File: config.mk
export PLATFORM = asap7
export DESIGN_NAME = mc_controller
export DESIGN_NICKNAME = d
export VERILOG_FILES = /design/src/rtl/mc_controller.sv
export SDC_FILE = /design/constraint.sdc
export NUM_CORES = 1
export LEC_CHECK = 0
export ABC_AREA = 1
export BUFFER_PORTS_ARGS = -buffer_cell BUFx4_ASAP7_75t_R
export CAP_MARGIN = 20
export CORE_AREA = 1 1 10.6 10.8
export CORNER = TC
export CTS_CLUSTER_SIZE = 12
export DETAILED_ROUTE_END_ITERATION = 10
export DIE_AREA = 0 0 11.6 11.8
export PLACE_DENSITY = 0.78
export RECOVER_POWER = 50
export SKIP_CTS_REPAIR_TIMING = 1
export SYNTH_ARGS = -nofsm -noshare
export SYNTH_HDL_FRONTEND = slang
export SYNTH_SLANG_ARGS = --single-unit
File: constraint.sdc
# times in ps, capacitances in fF
create_clock -name clk -period 275 [get_ports clk]
set_input_delay 13.75 -clock clk [delete_from_list [all_inputs] [get_ports clk]]
set_output_delay 13.75 -clock clk [all_outputs]
set_load 1 [all_outputs]
File: src/rtl/mc_controller.sv
// Multicycle MIPS control unit: Moore FSM sequencing the shared datapath,
// with embedded ALU decode and a retired-instruction counter.
module mc_controller #(
    parameter int CNT_W = 32
) (
    input  logic             clk,
    input  logic             reset,
    input  logic [5:0]       op,
    input  logic [5:0]       funct,
    input  logic             zero,
    output logic             pcen,
    output logic             irwrite,
    output logic             memwrite,
    output logic             regwrite,
    output logic             iord,
    output logic             memtoreg,
    output logic             regdst,
    output logic             alusrca,
    output logic [1:0]       alusrcb,
    output logic [1:0]       pcsrc,
    output logic [2:0]       alucontrol,
    output logic             illegal_op,
    output logic [3:0]       state,
    output logic [CNT_W-1:0] instret
);

    typedef enum logic [3:0] {
        S_FETCH   = 4'd0,
        S_DECODE  = 4'd1,
        S_MEMADR  = 4'd2,
        S_MEMRD   = 4'd3,
        S_MEMWB   = 4'd4,
        S_MEMWR   = 4'd5,
        S_EXECUTE = 4'd6,
        S_ALUWB   = 4'd7,
        S_BRANCH  = 4'd8,
        S_ADDIEX  = 4'd9,
        S_ADDIWB  = 4'd10,
        S_JUMP    = 4'd11
    } state_t;

    localparam logic [5:0] OP_LW    = 6'b100011;
    localparam logic [5:0] OP_SW    = 6'b101011;
    localparam logic [5:0] OP_RTYPE = 6'b000000;
    localparam logic [5:0] OP_BEQ   = 6'b000100;
    localparam logic [5:0] OP_ADDI  = 6'b001000;
    localparam logic [5:0] OP_J     = 6'b000010;

    localparam logic [CNT_W-1:0] CNT_ONE = {{(CNT_W-1){1'b0}}, 1'b1};

    state_t           r_state;
    state_t           w_next;
    logic [CNT_W-1:0] r_instret;
    logic             w_pcwrite;
    logic             w_branch;
    logic [1:0]       w_aluop;
    logic             w_retire;

    // Every state whose exit completes an instruction; illegal opcodes leave from DECODE.
    assign w_retire = (r_state == S_MEMWB)  || (r_state == S_MEMWR) ||
                      (r_state == S_ALUWB)  || (r_state == S_BRANCH) ||
                      (r_state == S_ADDIWB) || (r_state == S_JUMP);

    // NOTE: sequential state uses non-blocking assignments so every register
    // samples pre-edge values; reset wins over the count so an aborted
    // instruction never retires.
    always_ff @(posedge clk) begin
        if (reset) begin
            r_state   <= S_FETCH;
            r_instret <= '0;
        end else begin
            r_state <= w_next;
            if (w_retire) begin
                r_instret <= r_instret + CNT_ONE;
            end
        end
    end

    // NOTE: every signal written here gets a default first, so no path through
    // the case statement can leave a latch behind.
    always_comb begin
        w_next     = S_FETCH;
        w_pcwrite  = 1'b0;
        w_branch   = 1'b0;
        w_aluop    = 2'b00;
        irwrite    = 1'b0;
        memwrite   = 1'b0;
        regwrite   = 1'b0;
        iord       = 1'b0;
        memtoreg   = 1'b0;
        regdst     = 1'b0;
        alusrca    = 1'b0;
        alusrcb    = 2'b00;
        pcsrc      = 2'b00;
        illegal_op = 1'b0;

        if (!reset) begin
            case (r_state)
                S_FETCH: begin
                    irwrite   = 1'b1;
                    w_pcwrite = 1'b1;
                    alusrcb   = 2'b01;
                    w_next    = S_DECODE;
                end
                S_DECODE: begin
                    alusrcb = 2'b11;
                    case (op)
                        OP_LW, OP_SW: w_next = S_MEMADR;
                        OP_RTYPE:     w_next = S_EXECUTE;
                        OP_BEQ:       w_next = S_BRANCH;
                        OP_ADDI:      w_next = S_ADDIEX;
                        OP_J:         w_next = S_JUMP;
                        default: begin
                            w_next     = S_FETCH;
                            illegal_op = 1'b1;
                        end
                    endcase
                end
                S_MEMADR: begin
                    alusrca = 1'b1;
                    alusrcb = 2'b10;
                    w_next  = (op == OP_LW) ? S_MEMRD : S_MEMWR;
                end
                S_MEMRD: begin
                    iord   = 1'b1;
                    w_next = S_MEMWB;
                end
                S_MEMWB: begin
                    regwrite = 1'b1;
                    memtoreg = 1'b1;
                end
                S_MEMWR: begin
                    iord     = 1'b1;
                    memwrite = 1'b1;
                end
                S_EXECUTE: begin
                    alusrca = 1'b1;
                    w_aluop = 2'b10;
                    w_next  = S_ALUWB;
                end
                S_ALUWB: begin
                    regwrite = 1'b1;
                    regdst   = 1'b1;
                end
                S_BRANCH: begin
                    alusrca  = 1'b1;
                    w_aluop  = 2'b01;
                    pcsrc    = 2'b01;
                    w_branch = 1'b1;
                end
                S_ADDIEX: begin
                    alusrca = 1'b1;
                    alusrcb = 2'b10;
                    w_next  = S_ADDIWB;
                end
                S_ADDIWB: begin
                    regwrite = 1'b1;
                end
                S_JUMP: begin
                    pcsrc     = 2'b10;
                    w_pcwrite = 1'b1;
                end
                default: w_next = S_FETCH;
            endcase
        end
    end

    always_comb begin
        alucontrol = 3'b010;
        case (w_aluop)
            2'b00: alucontrol = 3'b010;
            2'b01: alucontrol = 3'b110;
            default: begin
                case (funct)
                    6'b100000: alucontrol = 3'b010;
                    6'b100010: alucontrol = 3'b110;
                    6'b100100: alucontrol = 3'b000;
                    6'b100101: alucontrol = 3'b001;
                    6'b101010: alucontrol = 3'b111;
                    default:   alucontrol = 3'b010;
                endcase
            end
        endcase
    end

    assign pcen    = w_pcwrite | (w_branch & zero);
    assign state   = r_state;
    assign instret = r_instret;

endmodule

Yosys cells after proc, flatten, opt, wreduce, memory -nomap -nowiden --
Cells that the tools add are included.
Storage, ports and cells: flip-flop bits (word level) 36, latch bits 0, RAM bits 0, ROM bits 0, input bits 15, output and inout bits 52, logic and storage cells 73, memories 0
Cells by class: add/subtract/negate cells 1, $mul 0, divide/modulo/power cells 0, $lt $le $gt $ge 0, eq/ne operators 21, shift-type cells 0, mux-type cells 32, bitwise gates (word level) 2, reductions and logical operators 15
Operator list (number):
- $eq A6 B6 Y1 const B | 6
- $add A32 B1 Y32 const B | 1
- $pmux W4 S6 | 1
- $mux W1 | 21
- $pmux W4 S5 | 1
- $eq A4 B3 Y1 const B | 4
- $eq A4 B4 Y1 const B | 4
- $pmux W3 S4 | 1
- $eq A4 B2 Y1 const B | 2
- $pmux W2 S2 | 2
- $reduce_or A2 Y1 | 4
- $eq A6 B2 Y1 const B | 1
- $eq A6 B3 Y1 const B | 1
- $eq A6 B4 Y1 const B | 1
- $logic_not A6 Y1 | 1
- $mux W2 | 3
- $pmux W2 S3 | 1
- $pmux W3 S2 | 1
- $reduce_or A6 Y1 | 1
- $logic_or A1 B1 Y1 | 5
- $eq A4 B1 Y1 const B | 1
- $logic_not A4 Y1 | 1
- $reduce_or A4 Y1 | 1
- $mux W3 | 1
- 5 further kinds | 5

Logic depth before layout (Yosys ltp) --
Gate-level depths: netlist of run 1.
depth in word-level cells 6, gate-level depth with buffers 10, mapped depth without buffers 9

Least setup slack after synthesis of run 1 --
No wires, ideal clock.
path type register to register, from reg r_state[1] (netlist: state[1]), to reg r_instret[10] (netlist: instret[10]), setup time 20.2 ps, arrival time 248.6 ps, required time 254.8 ps, setup slack 6.2 ps, stages on the path, launching flop included 9, path buffers 1, period minus slack after synthesis 268.8 ps, path through DFFHQNx1 -> INVx3 -> NAND2x2 -> NAND2x2 -> NAND2x2 -> BUFx6f -> AND2x4 -> AO21x1 -> AND3x2
On the way: cells in the longest elaborated chain, start to end 6, elaborated cells on any way between the ends 11, classes of those cells eq/ne: 6; reduce/logical: 5
Ends and longest elaborated chain:
- start, declared | RTL line 51 | state_t r_state;
- start signal, assigned | RTL line 72 | r_state <= w_next;
- $eq A4 B3 Y1 | RTL line 60 | assign w_retire = (r_state == S_MEMWB) || (r_state == S_MEMWR) ||
- $logic_or A1 B1 Y1 (2 in series) | RTL line 60
- $logic_or A1 B1 Y1 (2 in series) | RTL line 61 | (r_state == S_ALUWB) || (r_state == S_BRANCH) ||
- $logic_or A1 B1 Y1 * | RTL line 62 | (r_state == S_ADDIWB) || (r_state == S_JUMP);
- end signal, assigned | RTL line 74 | r_instret <= r_instret + CNT_ONE;
- end, declared | RTL line 53 | logic [CNT_W-1:0] r_instret;
Mark *: on every way between the ends. The rest lies on a longest branch, timed or not. A chain may end at the register's enable or synchronous reset.

Final worst setup path of run 1 --
from reg r_state[1] (netlist: state[1]), to out alucontrol[1]
On the way: cells in the longest elaborated chain, start to end 5, elaborated cells on any way between the ends 7, classes of those cells eq/ne: 3; mux: 3; reduce/logical: 1
Ends and longest elaborated chain:
- $eq A4 B4 Y1 / $eq A4 B3 Y1 (equally long branches) | RTL line 98 | case (r_state)
- $pmux W2 S2 * | RTL line 98
- $mux W2 * | RTL line 97 | if (!reset) begin
- $eq A2 B1 Y1 / $logic_not A2 Y1 (equally long branches) | RTL line 170 | case (w_aluop)
- $pmux W3 S2 * | RTL line 170
- end, declared | RTL line 21 | output logic [2:0] alucontrol,
Marks and branches as above.

==> impl_summary.md, run 1 <==
Die
The core footprint is about 93 um^2. Measured along the x axis, the die boundary spans 11.6 um. In this run the count of I/O pins placed on the die edge is 67. The die outline area is 137 um^2. Once the floorplan was initialized, standard cells occupied 49.9% of the core. In this run the vertical extent of the chip is 11.8 um. The initialized floorplan defines 36 standard-cell rows.

Detailed routing
The length of routed M4 wiring is 107 um. The first detailed-routing pass took 4 iterations. The final routed wire length divided by cell count is around 1.8 um.

The detailed-route DRC error count is 0. The detail-routed via count per cell is ~6.4. The number of DRC markers in iteration 0 is 57. Summed over all nets, wire length on M3 after detailed routing comes to 559 um.

The count of nets left with antenna violations once routing finished came out at 0. The via count of the routed design is 3906. The wire length after detailed routing is 1090 um. For this block, wires on M2 add up to 386 um.

CTS
In this run the deepest clock path goes through 2 buffers. The later pin in the worst-skew pair is clocked with a latency of 55 ps. The post-CTS clock slew at the launch and capture registers of the worst setup and hold paths is 37 ps. The root buffer cell is BUFx2_ASAP7_75t_R. TritonCTS built the clock tree. The level count of the clock H-tree is 2. For this design, the sink count on the clock tree is 36. Clock tree synthesis inserted a total of 5 buffers.

Layout
The design area is 61.9 um^2. The final core utilization is 66.6%. The post-synthesis to final-layout area growth is 33.6%. Leaving out fill and tap cells, the most frequent cells in the layout are NAND2x1_ASAP7_75t_R (72), NOR2x1_ASAP7_75t_R (64), BUFx4_ASAP7_75t_R (56), INVx1_ASAP7_75t_R (54), BUFx3_ASAP7_75t_R (39). At the end of the flow, the number of nets in the layout was 552. The share of post-route cells with drive strength above 1 is 38.8%. 0 antenna diodes ended up in the layout. For this run, the number of standard cells in the final layout without fillers is 610.

Leaving out fill and tap cells, the most frequent cell in the layout is NAND2x1_ASAP7_75t_R. Fill cells in the final layout number 476.

Run status
The final reports fail on negative setup slack. The flow ran to the end, but the final reports show violations.

Placement
The half-perimeter wire length after placement is 827 um. At the end of routability-driven placement, the weighted congestion stood at 0.578. The cell area after placement is 56.1 um^2. The post-placement cell count is around 580. The quantity of I/O buffers inserted on ports is 66. OpenSTA, run right after detailed placement, puts the worst setup slack at -0.948 ps.

Global route
The first-pass GRT wire length is between 1500 and 2000 um. The number of global-route vias before repair was 3548. Entering global routing, the biggest net connects 22 pins.

Global routing consumed, over all layers together, 9.05% of the routing resources. The overflow left after global routing is 0.

Critical path
The cell at the slowest stage of the critical path is DFFHQNx2_ASAP7_75t_R. The nature of the critical path endpoint is an output pin. In this design, the stage delay of the slowest critical-path cell is about 75 ps. The category of the worst setup path launch point is a flip-flop. The required arrival time at the worst endpoint is 261 ps. The combined buffer and inverter count along the critical path is 4. The signal on the critical path passes through INVx3 -> NAND2x2 -> BUFx6f -> NOR2x2 -> AND2x4 -> INVx2 -> OR5x1 -> BUFx4f. The peak fanout along the critical path is 3.

STA puts the critical path data arrival time at about 280 ps. The cell type group with the largest total delay on the critical path is simple AND/OR/NAND/NOR gates. The worst setup path is of the flip-flop to output pin kind.

STA
The setup-violating endpoint count in the final report is 20. The slew at the pin closest to its max-slew limit is about 100 ps. Based on the critical path, the design can be clocked at up to 3350 MHz. The smallest clock period supported by the final layout is computed as 298 ps. The worst pin sits at a relative slew slack of 67.8%. Setup repair after global routing could not meet its margin everywhere. The final critical path takes up 108% of the cycle. The hold violation count in the final report came to 0.

On the final layout, the worst clock skew is 5.21 ps. After layout, the worst setup slack is -23.1 ps. The final max-slew violation count is 0.

Min path
The class of the tightest hold or removal check is primary input to flip-flop.

Power
The static leakage power is 0.0657 uW. The post-layout total power is 310 uW. The maximum resistive drop on vdd is 1.68 mV. In this run the power density over the cells is 5010 nW/um^2.

Synthesis
The cell area that synthesis handed to floorplanning was 46.3 um^2. The average cell area after synthesis is 0.109 um^2. The count of distinct cell types in the synthesized netlist is 31.

Synthesis handed over a netlist of ~420 instances. The share of synthesized area occupied by flip-flops and latches is 22.7%. The synthesis-stage register bit count is 36. The number of warnings reported in the yosys synthesis log is 1. The number of nets produced by synthesis is 439.

Run
The max-cap violation count is 0.
kinds of logic (layout without fill, tap and decap cells):
kind of cell           count (synthesis)  in the layout  synth area share (%)
XOR/XNOR                               4              4                  1.38
flip-flops                            36             36                  22.7
buffers and inverters                 75            189                  9.00
AO/OA/AOI/OAI                         69             69                  16.7
AND/OR/NAND/NOR                      240            240                  50.2
worst reg2reg max path, stage by stage (launching register included):
cell and delay [ps]:
DFFHQNx2_ASAP7_75t_R 75, BUFx6f_ASAP7_75t_R 27, NAND2x2_ASAP7_75t_R 14, BUFx3_ASAP7_75t_R 21
NAND2x2_ASAP7_75t_R 13, NAND2x2_ASAP7_75t_R 26, BUFx6f_ASAP7_75t_R 26, BUFx6f_ASAP7_75t_R 16
AND2x4_ASAP7_75t_R 20, AO21x1_ASAP7_75t_R 19, AND3x2_ASAP7_75t_R 26
report_power, final:
part	internal, uW	leakage, uW	switching, uW	total, uW
Clock	55.4	0.00109	56.5	112
Sequential	154	0.00798	1.15	156
Combinational	20.7	0.0567	21.8	42.6
layer usage:
| metal | track usage, % | share of wire [%] | up-vias |
|---|---|---|---|
| M1 | - | - | 1559 |
| M2 | 19.6 | 35 | 2075 |
| M3 | 19.2 | 51 | 230 |
| M4 | 2.68 | 9.8 | 42 |
| M5 | 2.48 | 3.7 | 0 |
| M6 | 0 | 0 | 0 |
| M7 | 0 | 0 | - |
synthesized netlist by cell type, drive strengths merged:
| cell | n | share of area, % |
|---|---|---|
| AND5 | 3 | 0.76 |
| DFFHQN | 36 | 23 |
| AOI211 | 1 | 0.38 |
| OAI21 | 17 | 4.3 |
| AO221 | 1 | 0.31 |
| OR3 | 1 | 0.19 |
| NAND2 | 86 | 17 |
| OA21 | 6 | 1.3 |
| OR2 | 4 | 0.76 |
| AND4 | 6 | 1.3 |
| OR4 | 1 | 0.22 |
| INV | 63 | 6.1 |
| OR5 | 2 | 0.50 |
| AND2 | 28 | 5.4 |
| AO21 | 10 | 1.9 |
| AND3 | 17 | 3.2 |
| XOR2 | 4 | 1.4 |
| NAND3 | 2 | 0.69 |
| AOI21 | 33 | 8.3 |
| AO32 | 1 | 0.25 |
| NOR3 | 15 | 5.2 |
| BUF | 12 | 2.9 |
| NOR2 | 75 | 15 |
through the flow:
step / hold slack (ps) / setup TNS (ps)
after floorplan: 35.3 / 0
after detailed placement: 66.7 / -0.948
after global placement: 66.1 / 0
final: 1.79 / -185
after CTS: 4.95 / -242
after global routing: 2.49 / -342
area by class of cell:
| class | instances | area (um^2) | share of cell area (%) |
|---|---|---|---|
| clock buffer | 8 | 0.889 | 1.44 |
| inverter | 63 | 2.96 | 4.78 |
| multi-input combinational | 313 | 33.0 | 53.4 |
| sequential | 36 | 10.5 | 17.0 |
| tap | 72 | 2.10 | 3.39 |
| timing repair buffer | 118 | 12.4 | 20.0 |
registers in the layout (all words and copies together) (netlist names):
signal and cells:
instret 32, state 4
worst paths after layout:
path | cells past startpoint | from | to | slack (ps)
worst max-delay path | 8 | state[1] | alucontrol[1] | -23
worst min-delay path | 4 | op[3] | state[0] | 2
worst max register to register | 10 | state[1] | instret[10] | -20
worst min register to register | 3 | instret[31] | instret[31] | 73
Power figures use the tool's default switching activity.
==> inputs of run 2 (changes only) <==
--- a/config.mk
+++ b/config.mk
@@ -8,12 +8,14 @@
 export ABC_AREA = 1
 export BUFFER_PORTS_ARGS = -buffer_cell BUFx4_ASAP7_75t_R
 export CAP_MARGIN = 20
-export CORE_AREA = 1 1 10.6 10.8
+export CELL_PAD_IN_SITES_DETAIL_PLACEMENT = 1
+export CELL_PAD_IN_SITES_GLOBAL_PLACEMENT = 2
+export CORE_AREA = 1 1 18.4 10
 export CORNER = TC
 export CTS_CLUSTER_SIZE = 12
 export DETAILED_ROUTE_END_ITERATION = 10
-export DIE_AREA = 0 0 11.6 11.8
-export PLACE_DENSITY = 0.78
+export DIE_AREA = 0 0 19.4 11
+export PLACE_DENSITY_LB_ADDON = 0.1
 export RECOVER_POWER = 50
 export SKIP_CTS_REPAIR_TIMING = 1
 export SYNTH_ARGS = -nofsm -noshare
==> impl_summary.md, run 2 (synthesis gave the netlist of run 1 again) <==
Run status
The run finished, with violations left. The final reports fail on negative setup slack.

Placement
The quantity of I/O buffers inserted on ports is 66. Including well taps, the total number of placed cells is 577. The global placer's final weighted congestion is 0.548. Once detailed placement completed, the half-perimeter wirelength came to 1090 um.

CTS
CTS built an H-tree with a depth of 2. The clock tree from TritonCTS is done. Clock-pin slew was measured on the worst setup and hold paths at 24 ps.

The CTS sink count is 36. The TritonCTS buffer count is 5. Clock tree synthesis selected as its root buffer the cell BUFx4_ASAP7_75t_R. The longest clock path from root to sink contains 2 buffers. The clock latency reported for the late side of the worst-skew pair is 58 ps.

Critical path
The origin of the worst setup path is state[1]. The startpoint identified for the worst register-to-register timing path is state[3]. For the worst setup path, the data required time is 261 ps.

The peak fanout along the critical path is 3. The arrival time at the worst endpoint is a little under 300 ps. The timing endpoint of the critical path is alucontrol[1]. For the worst flop-to-flop path, the logic depth is 9. The category of the worst setup path launch point is a flip-flop. The setup slack on the worst flop-to-flop path is 3 ps.

The end of the worst register-to-register path is instret[8]. By startpoint and endpoint, the worst setup path is classified as flip-flop to output pin. The worst setup path is captured at an output pin.

Layout
Once layout is complete, the cells apart from fillers number around 600. The post-synthesis to final-layout area growth is 28.8%. The leading cell type in the layout, fill and taps excluded is NAND2x1_ASAP7_75t_R. The register with the most flip-flops in the layout has 32 of them. The library cells used most frequently in the layout, excluding fill and tap cells, are NAND2x1_ASAP7_75t_R (77), NOR2x1_ASAP7_75t_R (64), BUFx4_ASAP7_75t_R (64), INVx1_ASAP7_75t_R (54), BUFx3_ASAP7_75t_R (37). 0 antenna diodes ended up in the layout.

The final layout net count is roughly 550. Of the cells placed in the final design, the portion with a size suffix greater than 1 is 36.7%.

Die
The core footprint is approximately 150 um^2. The number of top-level pins is 67. For this configuration, the core starts out at a cell density of 30.0%. The number of core rows is 33. From left edge to right edge, the die measures 19.4 um.

In this run the vertical extent of the chip is 11 um. The die covers roughly 210 um^2.

Power
The maximum resistive drop on vdd is 1.27 mV. In this run the static leakage power is 0.0612 uW. For this design the ratio of total power to cell area is 5010 nW/um^2.

Detailed routing
The detailed-routing iteration count for the pre-antenna-repair pass is 3. Dividing the detail-routed via count by the number of cells gives approximately 6.4. Dividing the detail-routed wire length by the instance count gives between 2 and 2.5 um. Summed over all layers, the routed wires come to 1310 um. The via count of the routed design is about 3800. In the routed design, unresolved DRC markers number 0.

After the first detailed-routing iteration, the DRC count stood at 28. In this run the remaining antenna-violating nets after routing total 0.

STA
Setup repair after global routing could not meet its margin everywhere. In the finished design, the share of the clock period the worst path needs comes to 110%. Setup total negative slack on the finished layout was measured at -112 ps.

The worst hold slack is 6.46 ps. The hold violation count in the final report came to 0. The fmax is 3300 MHz.

The slew at the pin closest to its max-slew limit is slightly above 100 ps. Subtracting the final worst setup slack from the clock period gives 303 ps. The final max-slew violation count is 0.

For the final database, setup skew stands at 3.98 ps. The final worst slack is -28.3 ps. Headroom to the max-slew limit came out at ~70%. The setup-violating endpoint count in the final report is 6.

Global route
The first global-routing pass estimated roughly 2000 um of wire. The maximum number of pins on one net before global-route repair is 22. The number of global-route vias before repair is 3584. Across every metal layer, demand over resource in global routing totals 7.40%. After global routing the overflow that remains totals 0.

Min path
The number of cells on the worst hold path is 4. The class of the tightest hold or removal check is primary input to flip-flop.

Run
Across the run, the number of max-cap violations was 0.
==> run 2: critical path: stages, from the launching register on <==
cell and delay [ps]:
DFFHQNx2_ASAP7_75t_R 72, INVx3_ASAP7_75t_R 16, NAND2x2_ASAP7_75t_R 13, BUFx6f_ASAP7_75t_R 23
NOR2x2_ASAP7_75t_R 12, AND2x4_ASAP7_75t_R 23, INVx3_ASAP7_75t_R 7, OR5x1_ASAP7_75t_R 43
BUFx4f_ASAP7_75t_R 21
==> run 2: worst min-delay path by stage <==
stage          start       end  slack, ps
2_1_floorplan  reset  state[2]         35
3_3_place_gp   op[3]  state[0]         72
3_5_place_dp   op[3]  state[0]         70
4_1_cts        op[3]  state[0]          5
5_1_grt        op[3]  state[0]          4
6_report       op[3]  state[0]          6
==> run 2: final cells by class <==
class,count,area (um^2)
inverter,63,2.96
timing repair buffer,111,11.2
sequential,36,10.5
clock inverter,1,0.102
fill,1042,94.8
clock buffer,7,0.656
tap,66,1.92
multi-input combinational,314,32.4
==> run 2: through the flow <==
step	util (%)	setup slack (ps)	total power (uW)	cell area (um^2)
3_5_place_dp	36.6	-2.41	199	56.6
3_3_place_gp	36.6	2.51	198	56.6
2_1_floorplan	-	6.23	184	46.3
4_1_cts	37.1	-52.5	296	57.4
5_1_grt	38.6	-38.4	308	59.7
6_report	38.6	-28.3	299	59.7
==> run 2: layer usage <==
layer / vias up / GRT usage, % / routed length [um]
M3: 149 / 11.2 / 480
M4: 40 / 2.26 / 73
M6: 0 / 0 / 0
M5: 0 / 1.45 / 27
M7: - / 0 / 0
M2: 2092 / 21.4 / 725
M1: 1549 / - / -
==> run 2: power breakdown <==
group / total [uW] / switching, uW / internal, uW
Combinational: 40.8 / 21.6 / 19.1
Clock: 103 / 60.2 / 42.4
Sequential: 156 / 1.00 / 155
==> inputs of run 3 (changes only) <==
--- a/config.mk
+++ b/config.mk
@@ -15,8 +15,10 @@
 export CTS_CLUSTER_SIZE = 12
 export DETAILED_ROUTE_END_ITERATION = 10
 export DIE_AREA = 0 0 19.4 11
+export GPL_TIMING_DRIVEN = 1
 export PLACE_DENSITY_LB_ADDON = 0.1
 export RECOVER_POWER = 50
+export REMOVE_ABC_BUFFERS = 1
 export SKIP_CTS_REPAIR_TIMING = 1
 export SYNTH_ARGS = -nofsm -noshare
 export SYNTH_HDL_FRONTEND = slang
==> impl_summary.md, run 3 (synthesis gave the netlist of run 1 again) <==
Die
The initial core utilization is 30.0%. The number of top-level pins is 67. The number of core rows is 33. The core footprint is 154 um^2. The overall die width is 19.4 um. The die covers around 210 um^2.

The die is 11 um tall.

Detailed routing
After detailed routing, the average wire length per cell comes to 2.27 um. The detailed-routing iteration count for the pre-antenna-repair pass is 3. The detail-routed via count per cell is 6.39. Once detail routing completed, the nets flagged for antenna violations numbered 0. For this run, design rule violations remaining after detail routing come to 0. For this block, the via count after detailed routing is just under 4000.

The number of DRC markers in iteration 0 is 28. The wire length after detailed routing is 1380 um.

Power
The power per unit of standard cell area is 4940 nW/um^2. For this design the static power due to leakage is 0.0654 uW. The maximum resistive drop on vdd is 1.33 mV.

Placement
Detailed placement finished with a half-perimeter wire length of 1110 um. The global placer's final weighted congestion is 0.564. Prior to clock tree synthesis, the placed netlist has a worst setup slack of roughly 3 ps.

The quantity of I/O buffers inserted on ports is 66. The post-placement cell count is 570.

Critical path
In this run the worst path has a maximum fanout of 4. The critical path in this run is classified as flip-flop to output pin. The nature of the critical path endpoint is an output pin. The required arrival time at the worst endpoint is 261 ps. The origin of the worst setup path is state[3].

Data on the critical path arrives at its endpoint at approximately 290 ps. The startpoint of the most critical register-to-register path is state[3]. The worst setup path is launched from a flip-flop.

Layout
The number of fillers in the final layout is 1006. The top cell types in the final layout, fill and taps aside, are NAND2x1_ASAP7_75t_R (74), NOR2x1_ASAP7_75t_R (64), BUFx4_ASAP7_75t_R (64), INVx1_ASAP7_75t_R (54), BUFx3_ASAP7_75t_R (37). The post-route netlist has between 30% and 40% of its cells at a drive strength greater than 1.

The non-filler instance count after layout is 605. The leading cell type in the layout, fill and taps excluded is NAND2x1_ASAP7_75t_R. The final layout net count is 553. 0 antenna diodes ended up in the layout. The post-synthesis to final-layout area growth is 32.6%. The register with the most flip-flops in the layout has 32 of them. The area used by multi-input combinational logic is around 33 um^2. Registers take ~11 um^2.

CTS
After clock tree synthesis, the clock-pin slew on the worst setup and hold paths is around 24 ps. The tree is rooted in a BUFx4_ASAP7_75t_R. The clock tree from TritonCTS is done. The CTS sink count is 36. The buffer depth of the longest clock path is 2. Clock tree synthesis inserted a total of 5 buffers. The level count of the clock H-tree is 2.

The later pin in the worst-skew pair is clocked with a latency of around 58 ps.

Global route
Global routing used ~7.6% of the available tracks across all layers. The maximum number of pins on one net before global-route repair is 20. The overflow left after global routing is 0. The first-pass GRT wire length is 1990 um. The number of global-route vias before repair was around 3600.

STA
Measured against its own limit, the worst slew margin works out to around 75%. The hold violation count in the final report is 0. The final max-slew violation count is 0. The final worst slack is -24.6 ps. Adding up every negative setup slack in the final design gives -183 ps.

Setup violations remaining at the end of the flow were counted as 16. The smallest clock period supported by the final layout is computed as approximately 300 ps. Static timing analysis puts the maximum clock frequency at around 3300 MHz. Setup repair after global routing could not meet its margin everywhere. After layout, the worst path uses 109% of the clock period. The slew at the pin closest to its max-slew limit is 79.1 ps. The maximum clock skew at final layout is 3.01 ps.

Run
Max-cap violations in this run came to 0.

Run status
The run finished, with violations left. The checks that failed: negative setup slack.

Min path
The worst hold path startpoint is reset. The class of the tightest hold or removal check is primary input to flip-flop.
[run 3: through the flow]
step	utilization [%]	power (uW)	cell area (um^2)	hold WS [ps]
floorplan	-	180	45.0	8.46
global placement	36.3	199	56.1	42.2
detailed placement	36.3	199	56.1	42.8
CTS	36.8	298	56.9	-22.8
global route	39.8	311	61.4	2.07
finish	39.8	303	61.4	2.73
[run 3: final cells by class]
cell class	instances	share of cell area (%)
Multi-Input combinational cell	313	53.3
Timing Repair Buffer	119	20.3
Sequential cell	36	17.1
Inverter	63	4.87
Tap cell	66	3.13
Clock buffer	8	1.26
[run 3: final timing paths]
check                       end  slack (ps)  cells after the start
setup / recovery  alucontrol[2]         -25                      7
hold / removal      instret[12]           3                      4
setup reg to reg     instret[9]         -18                     11
hold reg to reg      instret[3]          67                      1
[run 3: critical path, cell delays in order (launching register included)]
cell                  delay (ps)
DFFHQNx2_ASAP7_75t_R          73
BUFx6f_ASAP7_75t_R            25
NOR2x2_ASAP7_75t_R            16
AND4x2_ASAP7_75t_R            44
NOR2x1_ASAP7_75t_R            18
INVx1_ASAP7_75t_R             11
OA21x2_ASAP7_75t_R            23
BUFx6f_ASAP7_75t_R            16
[run 3: per-layer routing]
layer  track usage, %  wire length (um)
M3               10.9               497
M6                  0                 0
M2               21.9               749
M5               1.35                29
M4               3.07                99
M7                  0                 0
[run 3: power by group]
group / internal, uW / switching, uW / leakage, uW
logic: 20.8 / 22.6 / 0.0566
clock network: 46.7 / 57.4 / 0.000870
registers: 155 / 1.02 / 0.00799
total: 222 / 81.0 / 0.0654
